<file path="src/rtl/sap_pkg.sv">
`default_nettype none
// +--------------------------------------------------------------------+
// | sap_pkg                                                            |
// | Shared operation encodings for the SAP core datapath registers.    |
// | Rev 1.0 - initial release                                          |
// +--------------------------------------------------------------------+
package sap_pkg;

  localparam int unsigned MODE_W = 3;

  localparam logic [MODE_W-1:0] MODE_LOAD = 3'b000;
  localparam logic [MODE_W-1:0] MODE_INC  = 3'b001;
  localparam logic [MODE_W-1:0] MODE_DEC  = 3'b010;
  localparam logic [MODE_W-1:0] MODE_SHL  = 3'b011;
  localparam logic [MODE_W-1:0] MODE_SHR  = 3'b100;
  localparam logic [MODE_W-1:0] MODE_ROL  = 3'b101;
  localparam logic [MODE_W-1:0] MODE_ROR  = 3'b110;
  localparam logic [MODE_W-1:0] MODE_CLRC = 3'b111;

endpackage : sap_pkg
`default_nettype wire

</file>
<file path="src/rtl/reg_universal_next.sv">
`default_nettype none
// +--------------------------------------------------------------------+
// | reg_universal_next                                                 |
// | Combinational next-state function of the universal register.      |
// | Rev 1.0 - initial release                                          |
// +--------------------------------------------------------------------+
module reg_universal_next
  import sap_pkg::*;
#(
  parameter int unsigned DATA_WIDTH = 8,
  parameter bit          WRAP       = 1'b1
) (
  input  logic [DATA_WIDTH-1:0] i_q,
  input  logic                  i_carry,
  input  logic [DATA_WIDTH-1:0] i_d,
  input  logic                  i_sin,
  input  logic [MODE_W-1:0]     i_mode,
  output logic [DATA_WIDTH-1:0] o_next_q,
  output logic                  o_next_carry
);

  localparam logic [DATA_WIDTH-1:0] C_ONE = {{(DATA_WIDTH-1){1'b0}}, 1'b1};

  logic w_all_ones;
  logic w_is_zero;

  assign w_all_ones = &i_q;
  assign w_is_zero  = ~|i_q;

  always_comb begin
    o_next_q     = i_q;
    o_next_carry = i_carry;
    case (i_mode)
      MODE_LOAD: begin
        o_next_q     = i_d;
        o_next_carry = 1'b0;
      end
      MODE_INC: begin
        o_next_carry = w_all_ones;
        // Saturating variant pins at all-ones but still flags the overflow
        if (WRAP || !w_all_ones) o_next_q = i_q + C_ONE;
      end
      MODE_DEC: begin
        o_next_carry = w_is_zero;
        if (WRAP || !w_is_zero) o_next_q = i_q - C_ONE;
      end
      MODE_SHL: begin
        o_next_q     = {i_q[DATA_WIDTH-2:0], i_sin};
        o_next_carry = i_q[DATA_WIDTH-1];
      end
      MODE_SHR: begin
        o_next_q     = {i_sin, i_q[DATA_WIDTH-1:1]};
        o_next_carry = i_q[0];
      end
      MODE_ROL: begin
        o_next_q     = {i_q[DATA_WIDTH-2:0], i_q[DATA_WIDTH-1]};
        o_next_carry = i_q[DATA_WIDTH-1];
      end
      MODE_ROR: begin
        o_next_q     = {i_q[0], i_q[DATA_WIDTH-1:1]};
        o_next_carry = i_q[0];
      end
      MODE_CLRC: begin
        o_next_carry = 1'b0;
      end
      default: begin
        o_next_q     = i_q;
        o_next_carry = i_carry;
      end
    endcase
  end

endmodule : reg_universal_next
`default_nettype wire

</file>
<file path="src/rtl/reg_universal.sv">
`default_nettype none
// +--------------------------------------------------------------------+
// | reg_universal                                                      |
// | Multi-mode datapath register: load, count, shift, rotate, W-bus.   |
// | Rev 1.0 - initial release                                          |
// +--------------------------------------------------------------------+
module reg_universal
  import sap_pkg::*;
#(
  parameter int unsigned DATA_WIDTH = 8,
  parameter bit          WRAP       = 1'b1
) (
  input  logic                  clk,
  input  logic                  clr,
  input  logic                  i_en,
  input  logic [MODE_W-1:0]     i_mode,
  input  logic [DATA_WIDTH-1:0] d,
  input  logic                  i_sin,
  input  logic                  i_out_en,
  output logic [DATA_WIDTH-1:0] q,
  output logic [DATA_WIDTH-1:0] qbar,
  output logic [DATA_WIDTH-1:0] o_bus,
  output logic                  o_carry,
  output logic                  o_zero
);

  logic [DATA_WIDTH-1:0] r_q;
  logic                  r_carry;
  logic [DATA_WIDTH-1:0] w_next_q;
  logic                  w_next_carry;

  reg_universal_next #(
    .DATA_WIDTH (DATA_WIDTH),
    .WRAP       (WRAP)
  ) u_next (
    .i_q          (r_q),
    .i_carry      (r_carry),
    .i_d          (d),
    .i_sin        (i_sin),
    .i_mode       (i_mode),
    .o_next_q     (w_next_q),
    .o_next_carry (w_next_carry)
  );

  // clr outranks i_en, which outranks the selected mode
  always_ff @(posedge clk) begin
    if (clr) begin
      r_q     <= '0;
      r_carry <= 1'b0;
    end else if (i_en) begin
      r_q     <= w_next_q;
      r_carry <= w_next_carry;
    end
  end

  assign q       = r_q;
  assign qbar    = ~r_q;
  assign o_carry = r_carry;
  assign o_zero  = ~|r_q;
  // Zero when disabled so several registers can be OR-ed onto the W bus
  assign o_bus   = i_out_en ? r_q : '0;

endmodule : reg_universal
`default_nettype wire

</file>
<file path="config.mk">
export PLATFORM = asap7
export DESIGN_NAME = reg_universal
export DESIGN_NICKNAME = d
export VERILOG_FILES = /design/src/rtl/sap_pkg.sv /design/src/rtl/reg_universal_next.sv /design/src/rtl/reg_universal.sv
export SDC_FILE = /design/constraint.sdc
export NUM_CORES = 1
export LEC_CHECK = 0
export BUFFER_PORTS_ARGS = -buffer_cell BUFx2_ASAP7_75t_R
export CAP_MARGIN = 10
export CORE_ASPECT_RATIO = 0.7
export CORE_MARGIN = 1.5
export CORE_UTILIZATION = 49
export CORNER = WC
export DETAILED_ROUTE_END_ITERATION = 8
export GPL_TIMING_DRIVEN = 0
export PLACE_DENSITY = 0.79
export SETUP_SLACK_MARGIN = 2.0
export SYNTH_ARGS = -nofsm -noshare
export SYNTH_HDL_FRONTEND = slang
export SYNTH_HIERARCHICAL = 1
export SYNTH_MINIMUM_KEEP_SIZE = 0
export SYNTH_SLANG_ARGS = --single-unit
export TNS_END_PERCENT = 5
</file>
<file path="constraint.sdc">
# times in ps, capacitances in fF
create_clock -name clk -period 550 [get_ports clk]
set_clock_uncertainty 10 [all_clocks]
set_input_delay 110 -clock clk [delete_from_list [all_inputs] [get_ports clk]]
set_output_delay 110 -clock clk [all_outputs]
set_load 2 [all_outputs]
</file>
* Yosys cells after proc, flatten, opt, wreduce, memory -nomap -nowiden
Cells that the tools add are included.
** Cells by class
- Add/subtract/negate cells :: 2
- Equal/unequal tests :: 7
- Multiplexer cells :: 3
- Bitwise logic cells :: 1
- Reductions and logical operators :: 9
** Operators with widths (number)
- $pmux W8 S7 :: 1
- $eq A3 B3 Y1 const B :: 4
- $add A8 B1 Y8 const B :: 1
- $mux W8 :: 1
- $not A8 Y8 :: 1
- $reduce_and A8 Y1 :: 1
- $reduce_or A8 Y1 :: 1
- $sub A8 B1 Y8 const B :: 1
- $reduce_bool A7 Y1 :: 1
- $eq A3 B2 Y1 const B :: 2
- $reduce_or A2 Y1 :: 3
- $pmux W1 S5 :: 1
- $eq A3 B1 Y1 const B :: 1
- $logic_not A3 Y1 :: 1
- $reduce_and A2 Y1 :: 1
- $logic_not A1 Y1 :: 1
** Word-level totals
- Register bits :: 9
- Input port bits :: 16
- Output and inout port bits :: 26

* Logic depth before layout (Yosys ltp)
Gate-level depths: netlist of the first run.
- Depth in word-level cells :: 3
- Gate-level depth with buffers :: 13

* Hierarchy
The synthesis of the first run kept the hierarchy.
** By module, submodules not included
- reg_universal_next :: times used 1, cells an instance 124, area an instance 12.597 µm²
- reg_universal :: times used 1, cells an instance 58, area an instance 7.450 µm²

* Least setup slack after synthesis of the first run
OpenSTA, ideal clock, no wires.
- Path type :: reg2reg
- Start :: register r_q[0], in the netlist q[0]
- End :: register r_q[6], in the netlist q[6]
- Arrival time :: 546.5 ps
- Required time :: 529.1 ps
- Path slack :: -17.4 ps
- Stages on the path, launching flop included :: 13
- Buffers on the path :: 1
- Cell sequence :: DFFHQNx1 INVx1 BUFx2 INVx1 FAx1 OR4x1 AND3x1 OAI22x1 AND4x1 OR4x1 OR2x2 NAND2x1 AOI21x1
** On the way
- Longest elaborated chain between the ends :: 2
- Elaborated cells between the ends (all ways) :: 3
** Ends and longest elaborated chain
- start: declaration :: line reg_universal.sv:27 : logic [DATA_WIDTH-1:0] r_q;
- start signal: assignment :: line reg_universal.sv:51 : r_q <= w_next_q;
- $sub A8 B1 Y8 or $add A8 B1 Y8 (tied branches) :: line reg_universal_next.sv:45, reg_universal_next.sv:41
- $pmux W8 S7 (*) :: line reg_universal_next.sv:33 : case (i_mode)
- named net w_next_q[6] :: line reg_universal.sv:29 : logic [DATA_WIDTH-1:0] w_next_q;
The timed path passes the listed nets; every way through them passes the cells marked *.
A chain may end at the register's enable or synchronous reset.

* Worst setup path after layout of the first run
- Start :: input i_mode[2]
- End :: register r_q[6], in the netlist q[6]
** On the way
- Elaborated cells between the ends (all ways) :: 10
** RTL lines
- start: declaration :: line reg_universal.sv:16 : input logic [MODE_W-1:0] i_mode,
- $eq A3 B3 Y1 (tied with other cells) :: line reg_universal_next.sv:33
- $pmux W8 S7 (*) :: line reg_universal_next.sv:33
- named net w_next_q[6] :: line reg_universal.sv:29
Marks and branches as above.

==> results of run 1 <==
## routing by layer
| metal | share of wire (%) | vias up |
|---|---|---|
| M1 | - | 721 |
| M2 | 37 | 982 |
| M3 | 45 | 122 |
| M4 | 12 | 38 |
| M5 | 6.3 | 0 |
| M6 | 0 | 0 |
| M7 | 0 | - |
## synthesized netlist by cell type (2+ instances only)
library cell,number,area [um2]
OA22x2,2,0.292
INVx1,20,0.875
AO32x1,2,0.233
XNOR2x2,3,0.481
AO21x1,10,0.875
MAJx2,4,0.525
OR2x2,2,0.175
OR4x1,9,0.919
AO22x1,5,0.656
OR3x1,4,0.350
AND2x2,18,1.57
NAND2x1,13,1.14
BUFx2,11,0.802
BUFx6f,3,0.437
OR2x4,8,0.933
AND3x1,4,0.350
AO221x1,7,1.02
AOI21x1,11,1.28
OA21x2,11,1.12
XOR2x2,2,0.321
AND4x1,4,0.408
DFFHQNx1,9,2.62
OA211x2,4,0.467
NOR2x1,5,0.437
## worst max-delay path by stage
stage | slack (ps) | start | end | depth (start not counted)
5_1_grt | 5 | i_mode[2] | q[6] | 13
3_3_place_gp | -47 | i_mode[2] | q[6] | 13
4_1_cts | 6 | q[0] | q[6] | 12
6_report | 14 | i_mode[2] | q[6] | 13
2_1_floorplan | 0.7 | i_mode[0] | q[6] | 13
3_5_place_dp | -52 | i_mode[2] | q[1] | 12
## power groups by stage
stage	Combinational (uW)	Sequential, uW	Clock [uW]
finish	35.2	17.8	11.0
global route	36.9	17.8	11.6
CTS	35.4	17.8	11.1
floorplan	27.2	18.7	0
global placement	34.9	18.3	0
detailed placement	35.1	18.4	0
## final cells by class
class | instances | area [um2]
Multi-Input combinational cell | 136 | 14.9
Fill cell | 236 | 14.6
Timing Repair Buffer | 40 | 2.92
Sequential cell | 9 | 2.62
Buffer | 15 | 1.63
Tap cell | 38 | 1.11
Inverter | 21 | 1.01
Clock buffer | 4 | 0.292
## state kept, by name, summed over array words and instances, names as in the netlist
signal and cells:
q 8, o_carry 1
## kinds of logic after synthesis
group,count (synthesis),synth area share (%)
simple gates,72,35.6
compound gates,54,31.0
buf+inv,37,12.7
flops,9,13.1
xor+xnor,5,4.00
fa+ha+maj,5,3.64
## what timing repair did
item,in CTS,in global routing
setup buffers,2,0
gates resized for setup,1,1
endpoints found under the setup margin,2,2
pin swaps,1,0
## through the flow
step	setup slack (ps)	hold WS (ps)	instance area (um2)	util, %	cells
floorplan	0.710	93.5	20.2	-	182
global route	4.82	84.6	24.5	62.6	263
finish	14.2	84.1	24.5	62.6	263
global placement	-46.6	95.0	24.1	61.6	258
CTS	5.63	82.8	24.5	62.8	264
detailed placement	-51.9	97.2	24.1	61.6	258
==> metrics.yaml, run 1 <==
outcome:
  status: "finished, final reports clean"
min_path:
  hold_start: "clr"
  min_path_cells: 2
  min_path_type: "in -> reg"
  whs_endpoint: "q[1]"
clock_network:
  cts.clk_slew.worst_paths_ps: 27
  cts_max_level: 1
  clockRootBuffer: "BUFx2"
  cts_hold_buf: 0
  numCtsBuffers: 3
  clock-sinks: 9
  cts_tree: "built"
  clockBufferDepth: 2
  clk_latency_ps: 57
critical_path:
  rr_startpoint: "q[1]"
  cp-end-kind: "flip-flop"
  r2r_slack_ps: 19
  setup.worst_path.start_class: "input pin"
  critical_path_required_ps: 590
  reg2reg_depth: 11
  arrival_ps: 575
  crit_path_cell_trace: "BUFx2 -> NOR2x2 -> AND2x4 -> INVx4 -> FAx1 -> OR4x1 -> AND3x1 -> OAI22x1 -> NOR3x1 -> OR4x1 -> OR2x2 -> NAND2x1 -> AOI21x1"
  path_class: "in -> reg"
  cp_top_family: "simple AND/OR/NAND/NOR gates"
  cp_slowest_cell: "OR4x1"
  rr_endpoint: "q[6]"
  crit_top_cell: "OR4x1"
  slowest_delay_ps: 75
  path_buf_inv: 2
  critPathMaxFanout: 8
power_and_ir_drop:
  peakVddDrop_v: 0.00112
  p_clk_share_pct: 17.2
  switching_share_pct: 36.0
  switching_power_uw: 23.0
  p_seq_share_pct: 27.8
  p_leak_uw: 0.334
  power_density_nw_per_um2: 2620
  p_comb_share_pct: 55.0
  p_int_uw: 40.7
  p_total_uw: 64.1
timing:
  min_period_ps: 536
  fmax_mhz: 1870
  worstMarginPinSlew_ps: 107
  period_share_pct: 97.4
  slew_violations: 0
  setup-tns-final_ps: 0
  setup_viol: 0
  max_slew_margin_pct: 66.4
  hold_violations: 0
  rsz0062_at_grt: "no"
job:
  cap_viol_max_count: 0
synth:
  yosysSeqAreaShare_pct: 13.1
  synth_fp_nets: 199
  yosysWarnings: 33
  netlist_instances: 182
  ys_ff_latch: 9
  synthArstFlopShare_pct: 0
  avgSynthCellArea_um2: 0.110
  synth_area_um2: 20.0
  netlist-cell-type-count: 35
  synth_flop_cell: "DFFHQNx1"
detailed_routing:
  viasPerCell: 7.08
  post-route-drc-count: 0
  drt-m2-wl_um: 189
  m4RoutedLength_um: 60
  antenna_left: 0
  routed_wl_um: 512
  m3_length_um: 229
  vias: 1863
  routedWlPerCell_um: 1.95
  dr.pass1.iters: 4
  first_iter_violations: 37
die:
  die_h_um: 8.35
  start_util_pct: 51.3
  rows: 19
  core_um2: 39.1
  fp.dieW_um: 10.6
  dieArea_um2: 88.9
  ioPinCount: 42
global_routing:
  grt_overflow: 0
  m4_usage_pct: 2.29
  m2_usage_pct: 16.9
  grtUsageTotal_pct: 7.08
  m3_usage_pct: 13.3
  grt_pass1_vias: 1719
  grt_max_degree: 11
  grt_pass1_wl_um: 820
  grt.busiest_layer: "M2"
final_layout:
  n_antenna_cell: 0
  drive_gt1_share_pct: 53.3
  fin_nets: 243
  area_growth_pct: 22.0
  layout_commonest_cell: "BUFx2"
  final_cell_mix: "BUFx2, AND2x2, INVx1, NAND2x1"
placed_design:
  finalWeightedCongestion: 0.521
  port_buffers: 38
  hpwlAfterDp_um: 412
No activity file was read; power rests on OpenSTA's default activity.
==> run 2: changes to the inputs <==
--- a/config.mk
+++ b/config.mk
@@ -9,15 +9,13 @@
 export CAP_MARGIN = 10
 export CORE_ASPECT_RATIO = 0.7
 export CORE_MARGIN = 1.5
-export CORE_UTILIZATION = 49
+export CORE_UTILIZATION = 48
 export CORNER = WC
 export DETAILED_ROUTE_END_ITERATION = 8
 export GPL_TIMING_DRIVEN = 0
-export PLACE_DENSITY = 0.79
-export SETUP_SLACK_MARGIN = 2.0
+export PLACE_DENSITY = 0.78
+export SETUP_SLACK_MARGIN = 20.0
 export SYNTH_ARGS = -nofsm -noshare
 export SYNTH_HDL_FRONTEND = slang
-export SYNTH_HIERARCHICAL = 1
-export SYNTH_MINIMUM_KEEP_SIZE = 0
 export SYNTH_SLANG_ARGS = --single-unit
 export TNS_END_PERCENT = 5
==> run 2 against run 1 <==
Via count shrank 5.2%. Global-route usage rose by 0.39 points. Largest power group unchanged. Core utilization is 0.71 points higher. Non-clock buffer count fell by 2. Clock-buffer cell count is the same. Highest routed layer unchanged. Critical endpoint unchanged. Total power about the same. Sequential share of layout area grew 0.80 points. Critical path depth shrank 1. Fmax up 4.5%. Die area shrank 4.0%. Clock power increased by 5%. Hold slack got worse by 1.7 ps.
==> metrics.yaml, run 2 <==
critical_path:
  critPathMaxFanout: 8
  setup.worst_path.start_class: "input pin"
  rr_startpoint: "q[1]"
  crit_start: "i_mode[2]"
  critical_path_required_ps: 580
  path_class: "in -> reg"
  arrival_ps: 543
  slowest_delay_ps: 65
  crit_path_cell_trace: "BUFx2 -> INVx2 -> AND3x4 -> BUFx12f -> INVx8 -> FAx1 -> INVx1 -> AND5x1 -> AO31x2 -> XNOR2x2 -> AND3x1 -> OA21x2"
  cp-end-kind: "flip-flop"
  cp_slowest_cell: "FAx1"
timing:
  min_period_ps: 513
  rsz0062_at_grt: "no"
  setup-tns-final_ps: 0
  worstMarginPinSlew_ps: 134
  setup_viol: 0
  hold_slack_ps: 82.4
  period_share_pct: 93.3
  max_slew_margin_pct: 58.1
  fmax_mhz: 1950
  hold_violations: 0
  slew_violations: 0
placed_design:
  finalWeightedCongestion: 0.547
  placedCellCount: 234
  hpwlAfterDp_um: 405
  port_buffers: 40
clock_network:
  postCtsSetupRepairBufs: 0
  cts_max_level: 1
  cts_tree: "built"
  ctsResizeCount: 0
  numCtsBuffers: 3
  clk_latency_ps: 59
  cts_hold_buf: 0
  cts.clk_slew.worst_paths_ps: 29
  clock-sinks: 9
  clockRootBuffer: "BUFx2"
  clockBufferDepth: 2
synth:
  yosys-top-cells-area: "DFFHQNx1, AO21x1, XNOR2x2"
  avgSynthCellArea_um2: 0.117
  synth_fp_nets: 175
  yosysWarnings: 1
  synthArstFlopShare_pct: 0
  synth_area_um2: 18.5
  netlist-cell-type-count: 37
  netlist_instances: 158
  synth_area_leader_cell: "DFFHQNx1"
  yosysSeqAreaShare_pct: 14.2
  ys_ff_latch: 9
  synth_top_area_share_pct: 14.2
  synth_flop_cell: "DFFHQNx1"
  yosysMostFrequentCell: "INVx1"
  ys_top_cells_by_count: "INVx1, AO21x1, AND2x2, DFFHQNx1"
die:
  start_util_pct: 51.5
  die_h_um: 8.19
  dieArea_um2: 85.4
  rows: 18
  fp.dieW_um: 10.4
  core_um2: 36.0
  ioPinCount: 42
detailed_routing:
  vias: 1767
  dr.pass1.iters: 3
  m3_length_um: 225
  m4RoutedLength_um: 86
  viasPerCell: 7.42
  routedWlPerCell_um: 2.21
  first_iter_violations: 44
  drt-m2-wl_um: 198
  routed_wl_um: 527
  post-route-drc-count: 0
  routed.top_layer: "M5"
  antenna_left: 0
job:
  cap_viol_max_count: 0
final_layout:
  final_cell_mix: "BUFx2, INVx1, AO21x1, AND2x2, DFFHQNx1"
  fin_nets: 220
  regArea_um2: 2.62
  multi_input_area_um2: 13.5
  n_antenna_cell: 0
  fillCellCount: 213
  drive_gt1_share_pct: 54.5
  largest_register_ffs: 8
  layout_commonest_cell: "BUFx2"
  area_growth_pct: 23.1
  stdcell_count: 238
power_and_ir_drop:
  peakVddDrop_v: 0.000887
  p_leak_uw: 0.285
  power_density_nw_per_um2: 2810
outcome:
  status: "finished, final reports clean"
global_routing:
  grt_overflow: 0
  grt_max_degree: 11
  grtUsageTotal_pct: 7.47
  grt_pass1_wl_um: 825
  grt_pass1_vias: 1616
min_path:
  min_path_type: "in -> reg"
  hold_start: "clr"
==> run 2: cell types whose count changed in the layout (fill, tap and decap cells not counted), moves of 5 or more <==
cell	previous run	this run
AOI21x1	11	0
AND2x2	18	11
OR2x4	8	0
NAND2x1	13	8
==> run 2: layer usage <==
metal / track usage, % / vias to the layer above
M1: - / 658
M2: 18.0 / 943
M3: 13.5 / 149
M4: 3.25 / 17
M5: 1.73 / 0
M6: 0 / 0
M7: 0 / -
==> run 2: worst paths after layout <==
kind | cells past startpoint | slack (ps) | end
worst max-delay path | 12 | 37 | q[6]
worst min-delay path | 3 | 82 | o_carry
worst max register to register | 7 | 68 | q[6]
worst min register to register | 2 | 96 | o_carry
==> run 2: cell families after synthesis <==
family / after synthesis / share of synthesized area [%]
AND/OR/NAND/NOR: 54 / 28.1
buffers and inverters: 33 / 13.1
flip-flops: 9 / 14.2
adder cells (fa/ha/maj): 2 / 1.81
XOR/XNOR: 9 / 7.80
AO/OA/AOI/OAI: 51 / 35.1
==> run 2: cell type report <==
| type | count | area share [%] |
|---|---|---|
| flip-flops and latches | 9 | 11.5 |
| well taps | 36 | 4.61 |
| clock buffers | 4 | 1.28 |
| plain buffers | 13 | 6.08 |
| inverters | 20 | 4.61 |
| multi-input cells | 116 | 59.1 |
| repair buffers | 40 | 12.8 |
==> run 2: stage by stage <==
stage	util [%]	cell area [um2]	worst slack [ps]	power (uW)
final	63.3	22.8	37.1	64.0
after global routing	63.3	22.8	23.2	66.1
after CTS	63.3	22.8	39.9	63.9
after detailed placement	62.5	22.5	-27.3	52.9
after global placement	62.5	22.5	-26.8	52.5
after floorplan	-	18.5	15.9	44.3
==> run 2: worst max-delay path: cells and delay by family <==
family	cells	cell delay (ps)
compound gates	2	62
xor+xnor	1	42
buf+inv	5	135
simple gates	3	123
fa+ha+maj	1	65
==> run 2: power breakdown <==
group | switching, uW | internal (uW)
Combinational | 16.3 | 17.1
Sequential | 1.91 | 16.9
Clock | 5.76 | 5.72
Total | 24.0 | 39.8
==> run 3: changes to the inputs <==
--- a/config.mk
+++ b/config.mk
@@ -9,13 +9,15 @@
 export CAP_MARGIN = 10
 export CORE_ASPECT_RATIO = 0.7
 export CORE_MARGIN = 1.5
-export CORE_UTILIZATION = 48
+export CORE_UTILIZATION = 49
 export CORNER = WC
 export DETAILED_ROUTE_END_ITERATION = 8
 export GPL_TIMING_DRIVEN = 0
-export PLACE_DENSITY = 0.78
+export PLACE_DENSITY = 0.79
 export SETUP_SLACK_MARGIN = 20.0
 export SYNTH_ARGS = -nofsm -noshare
 export SYNTH_HDL_FRONTEND = slang
+export SYNTH_HIERARCHICAL = 1
+export SYNTH_MINIMUM_KEEP_SIZE = 0
 export SYNTH_SLANG_ARGS = --single-unit
 export TNS_END_PERCENT = 5
==> run 3 against run 2 <==
Clock-buffer cell count unchanged. Via count up 7.7%. Clock power down 3%. Final cell count up 12%. First-iteration DRC count shrank 30%. Sequential power fell by 6%. Fmax increased by 0.18%. Die area is 4.1% higher. Cell area increased by 8.7%. Total power grew 1.1%.
==> metrics.yaml, run 3 (synthesis results as in run 1) <==
critical_path:
  crit_top_cell: "INVx2"
  reg2reg_depth: 10
  cp-end-kind: "flip-flop"
  rr_startpoint: "q[0]"
  arrival_ps: 555
  cp_slowest_cell: "DFFHQNx1"
  r2r_slack_ps: 38
  slowest_delay_ps: 94
  critical_path_required_ps: 593
  critPathMaxFanout: 11
  setup.worst_path.start_class: "flip-flop"
  rr_endpoint: "q[1]"
  crit_path_cell_trace: "INVx2 -> INVx2 -> FAx1 -> AND2x2 -> AO21x1 -> AO32x1 -> AO221x1 -> OA21x2 -> NAND2x1 -> AOI21x1"
  path_class: "reg -> reg"
timing:
  slew_violations: 0
  period_share_pct: 93.1
  hold_violations: 0
  rsz0062_at_grt: "no"
  min_period_ps: 512
  setup_viol: 0
  worstMarginPinSlew_ps: 106
  fmax_mhz: 1950
  max_slew_margin_pct: 67.0
  hold_slack_ps: 83.9
detailed_routing:
  vias: 1903
  routed_wl_um: 514
  dr.pass1.iters: 4
  first_iter_violations: 31
  routedWlPerCell_um: 1.93
  viasPerCell: 7.13
  antenna_left: 0
  post-route-drc-count: 0
clock_network:
  cts.clk_slew.worst_paths_ps: 29
  cts_max_level: 1
  clockRootBuffer: "BUFx2"
  numCtsBuffers: 3
  clockBufferDepth: 2
  cts_tree: "built"
  clock-sinks: 9
  clk_latency_ps: 57
final_layout:
  n_antenna_cell: 0
  area_growth_pct: 23.5
  fin_nets: 247
  layout_commonest_cell: "BUFx2"
  final_cell_mix: "BUFx2, AND2x2, INVx1, NAND2x1"
  drive_gt1_share_pct: 54.1
  final_area_um2: 24.8
  largest_register_ffs: 8
  fillCellCount: 235
die:
  start_util_pct: 51.3
  fp.dieW_um: 10.6
  rows: 19
  dieArea_um2: 88.9
  die_h_um: 8.35
  ioPinCount: 42
  core_um2: 39.1
min_path:
  hold_start: "clr"
  min_path_cells: 2
  min_path_type: "in -> reg"
  whs_endpoint: "q[7]"
placed_design:
  dpl_cell_area_um2: 24.1
  finalWeightedCongestion: 0.521
  hpwlAfterDp_um: 412
  port_buffers: 38
global_routing:
  m4_usage_pct: 2.56
  grt.busiest_layer: "M2"
  grtUsageTotal_pct: 7.08
  m2_usage_pct: 16.7
  grt_pass1_vias: 1721
  grt_pass1_wl_um: 819
  m3_usage_pct: 13.3
  grt_max_degree: 12
  grt_overflow: 0
power_and_ir_drop:
  power_density_nw_per_um2: 2610
  p_leak_uw: 0.340
  peakVddDrop_v: 0.00112
outcome:
  status: "finished, final reports clean"
job:
  cap_viol_max_count: 0
run 3: through the flow:
step                      cells  setup TNS (ps)  total power (uW)  setup WS (ps)  util, %
final                       267               0              64.7           38.0     63.4
after global routing        267               0              67.0           24.6     63.4
after CTS                   263               0              64.2           20.1     62.6
after detailed placement    258            -105              53.4          -51.9     61.6
after global placement      258           -94.0              53.2          -46.6     61.6
after floorplan             182               0              45.9          0.710        -
run 3: worst max-delay path by stage:
stage	start	endpoint	cells after the start
final	q[0]	q[1]	10
after global routing	q[0]	q[1]	10
after CTS	i_mode[2]	q[6]	13
after detailed placement	i_mode[2]	q[1]	12
after global placement	i_mode[2]	q[6]	13
after floorplan	i_mode[0]	q[6]	13
run 3: what timing repair did:
item                                   4_1_cts  5_1_grt
setup buffers                                2        4
setup endpoints to repair                    2        2
hold buffers                                 0        0
endpoints found under the hold margin        0        0
pin swaps                                    1        4
gates resized for setup                      2        0
run 3: report_power, final:
part	internal [uW]	total, uW	switching, uW
clock	5.71	11.1	5.39
combinational	18.7	35.9	16.9
sequential	16.7	17.7	1.01
total	41.1	64.7	23.3
run 3: critical path: cells and delay by family, from the launching register on:
| kind | cells | cell delay [ps] |
|---|---|---|
| compound gates | 5 | 169 |
| fa+ha+maj | 1 | 91 |
| buf+inv | 2 | 73 |
| flops | 1 | 94 |
| simple gates | 2 | 70 |
run 3: per-layer routing:
layer,routed length (um),vias up
M1,-,729
M2,181,982
M3,232,154
M4,67,38
M5,32,0
M6,0,0
M7,0,-
run 3: area by class of cell:
cell class              count  area, um2  area share (%)
plain buffers              15       1.63            6.60
multi-input cells         136       14.9            60.1
well taps                  38       1.11            4.48
flip-flops and latches      9       2.62            10.6
clock buffers               4      0.292            1.18
repair buffers             44       3.21            13.0
inverters                  21       1.01            4.06
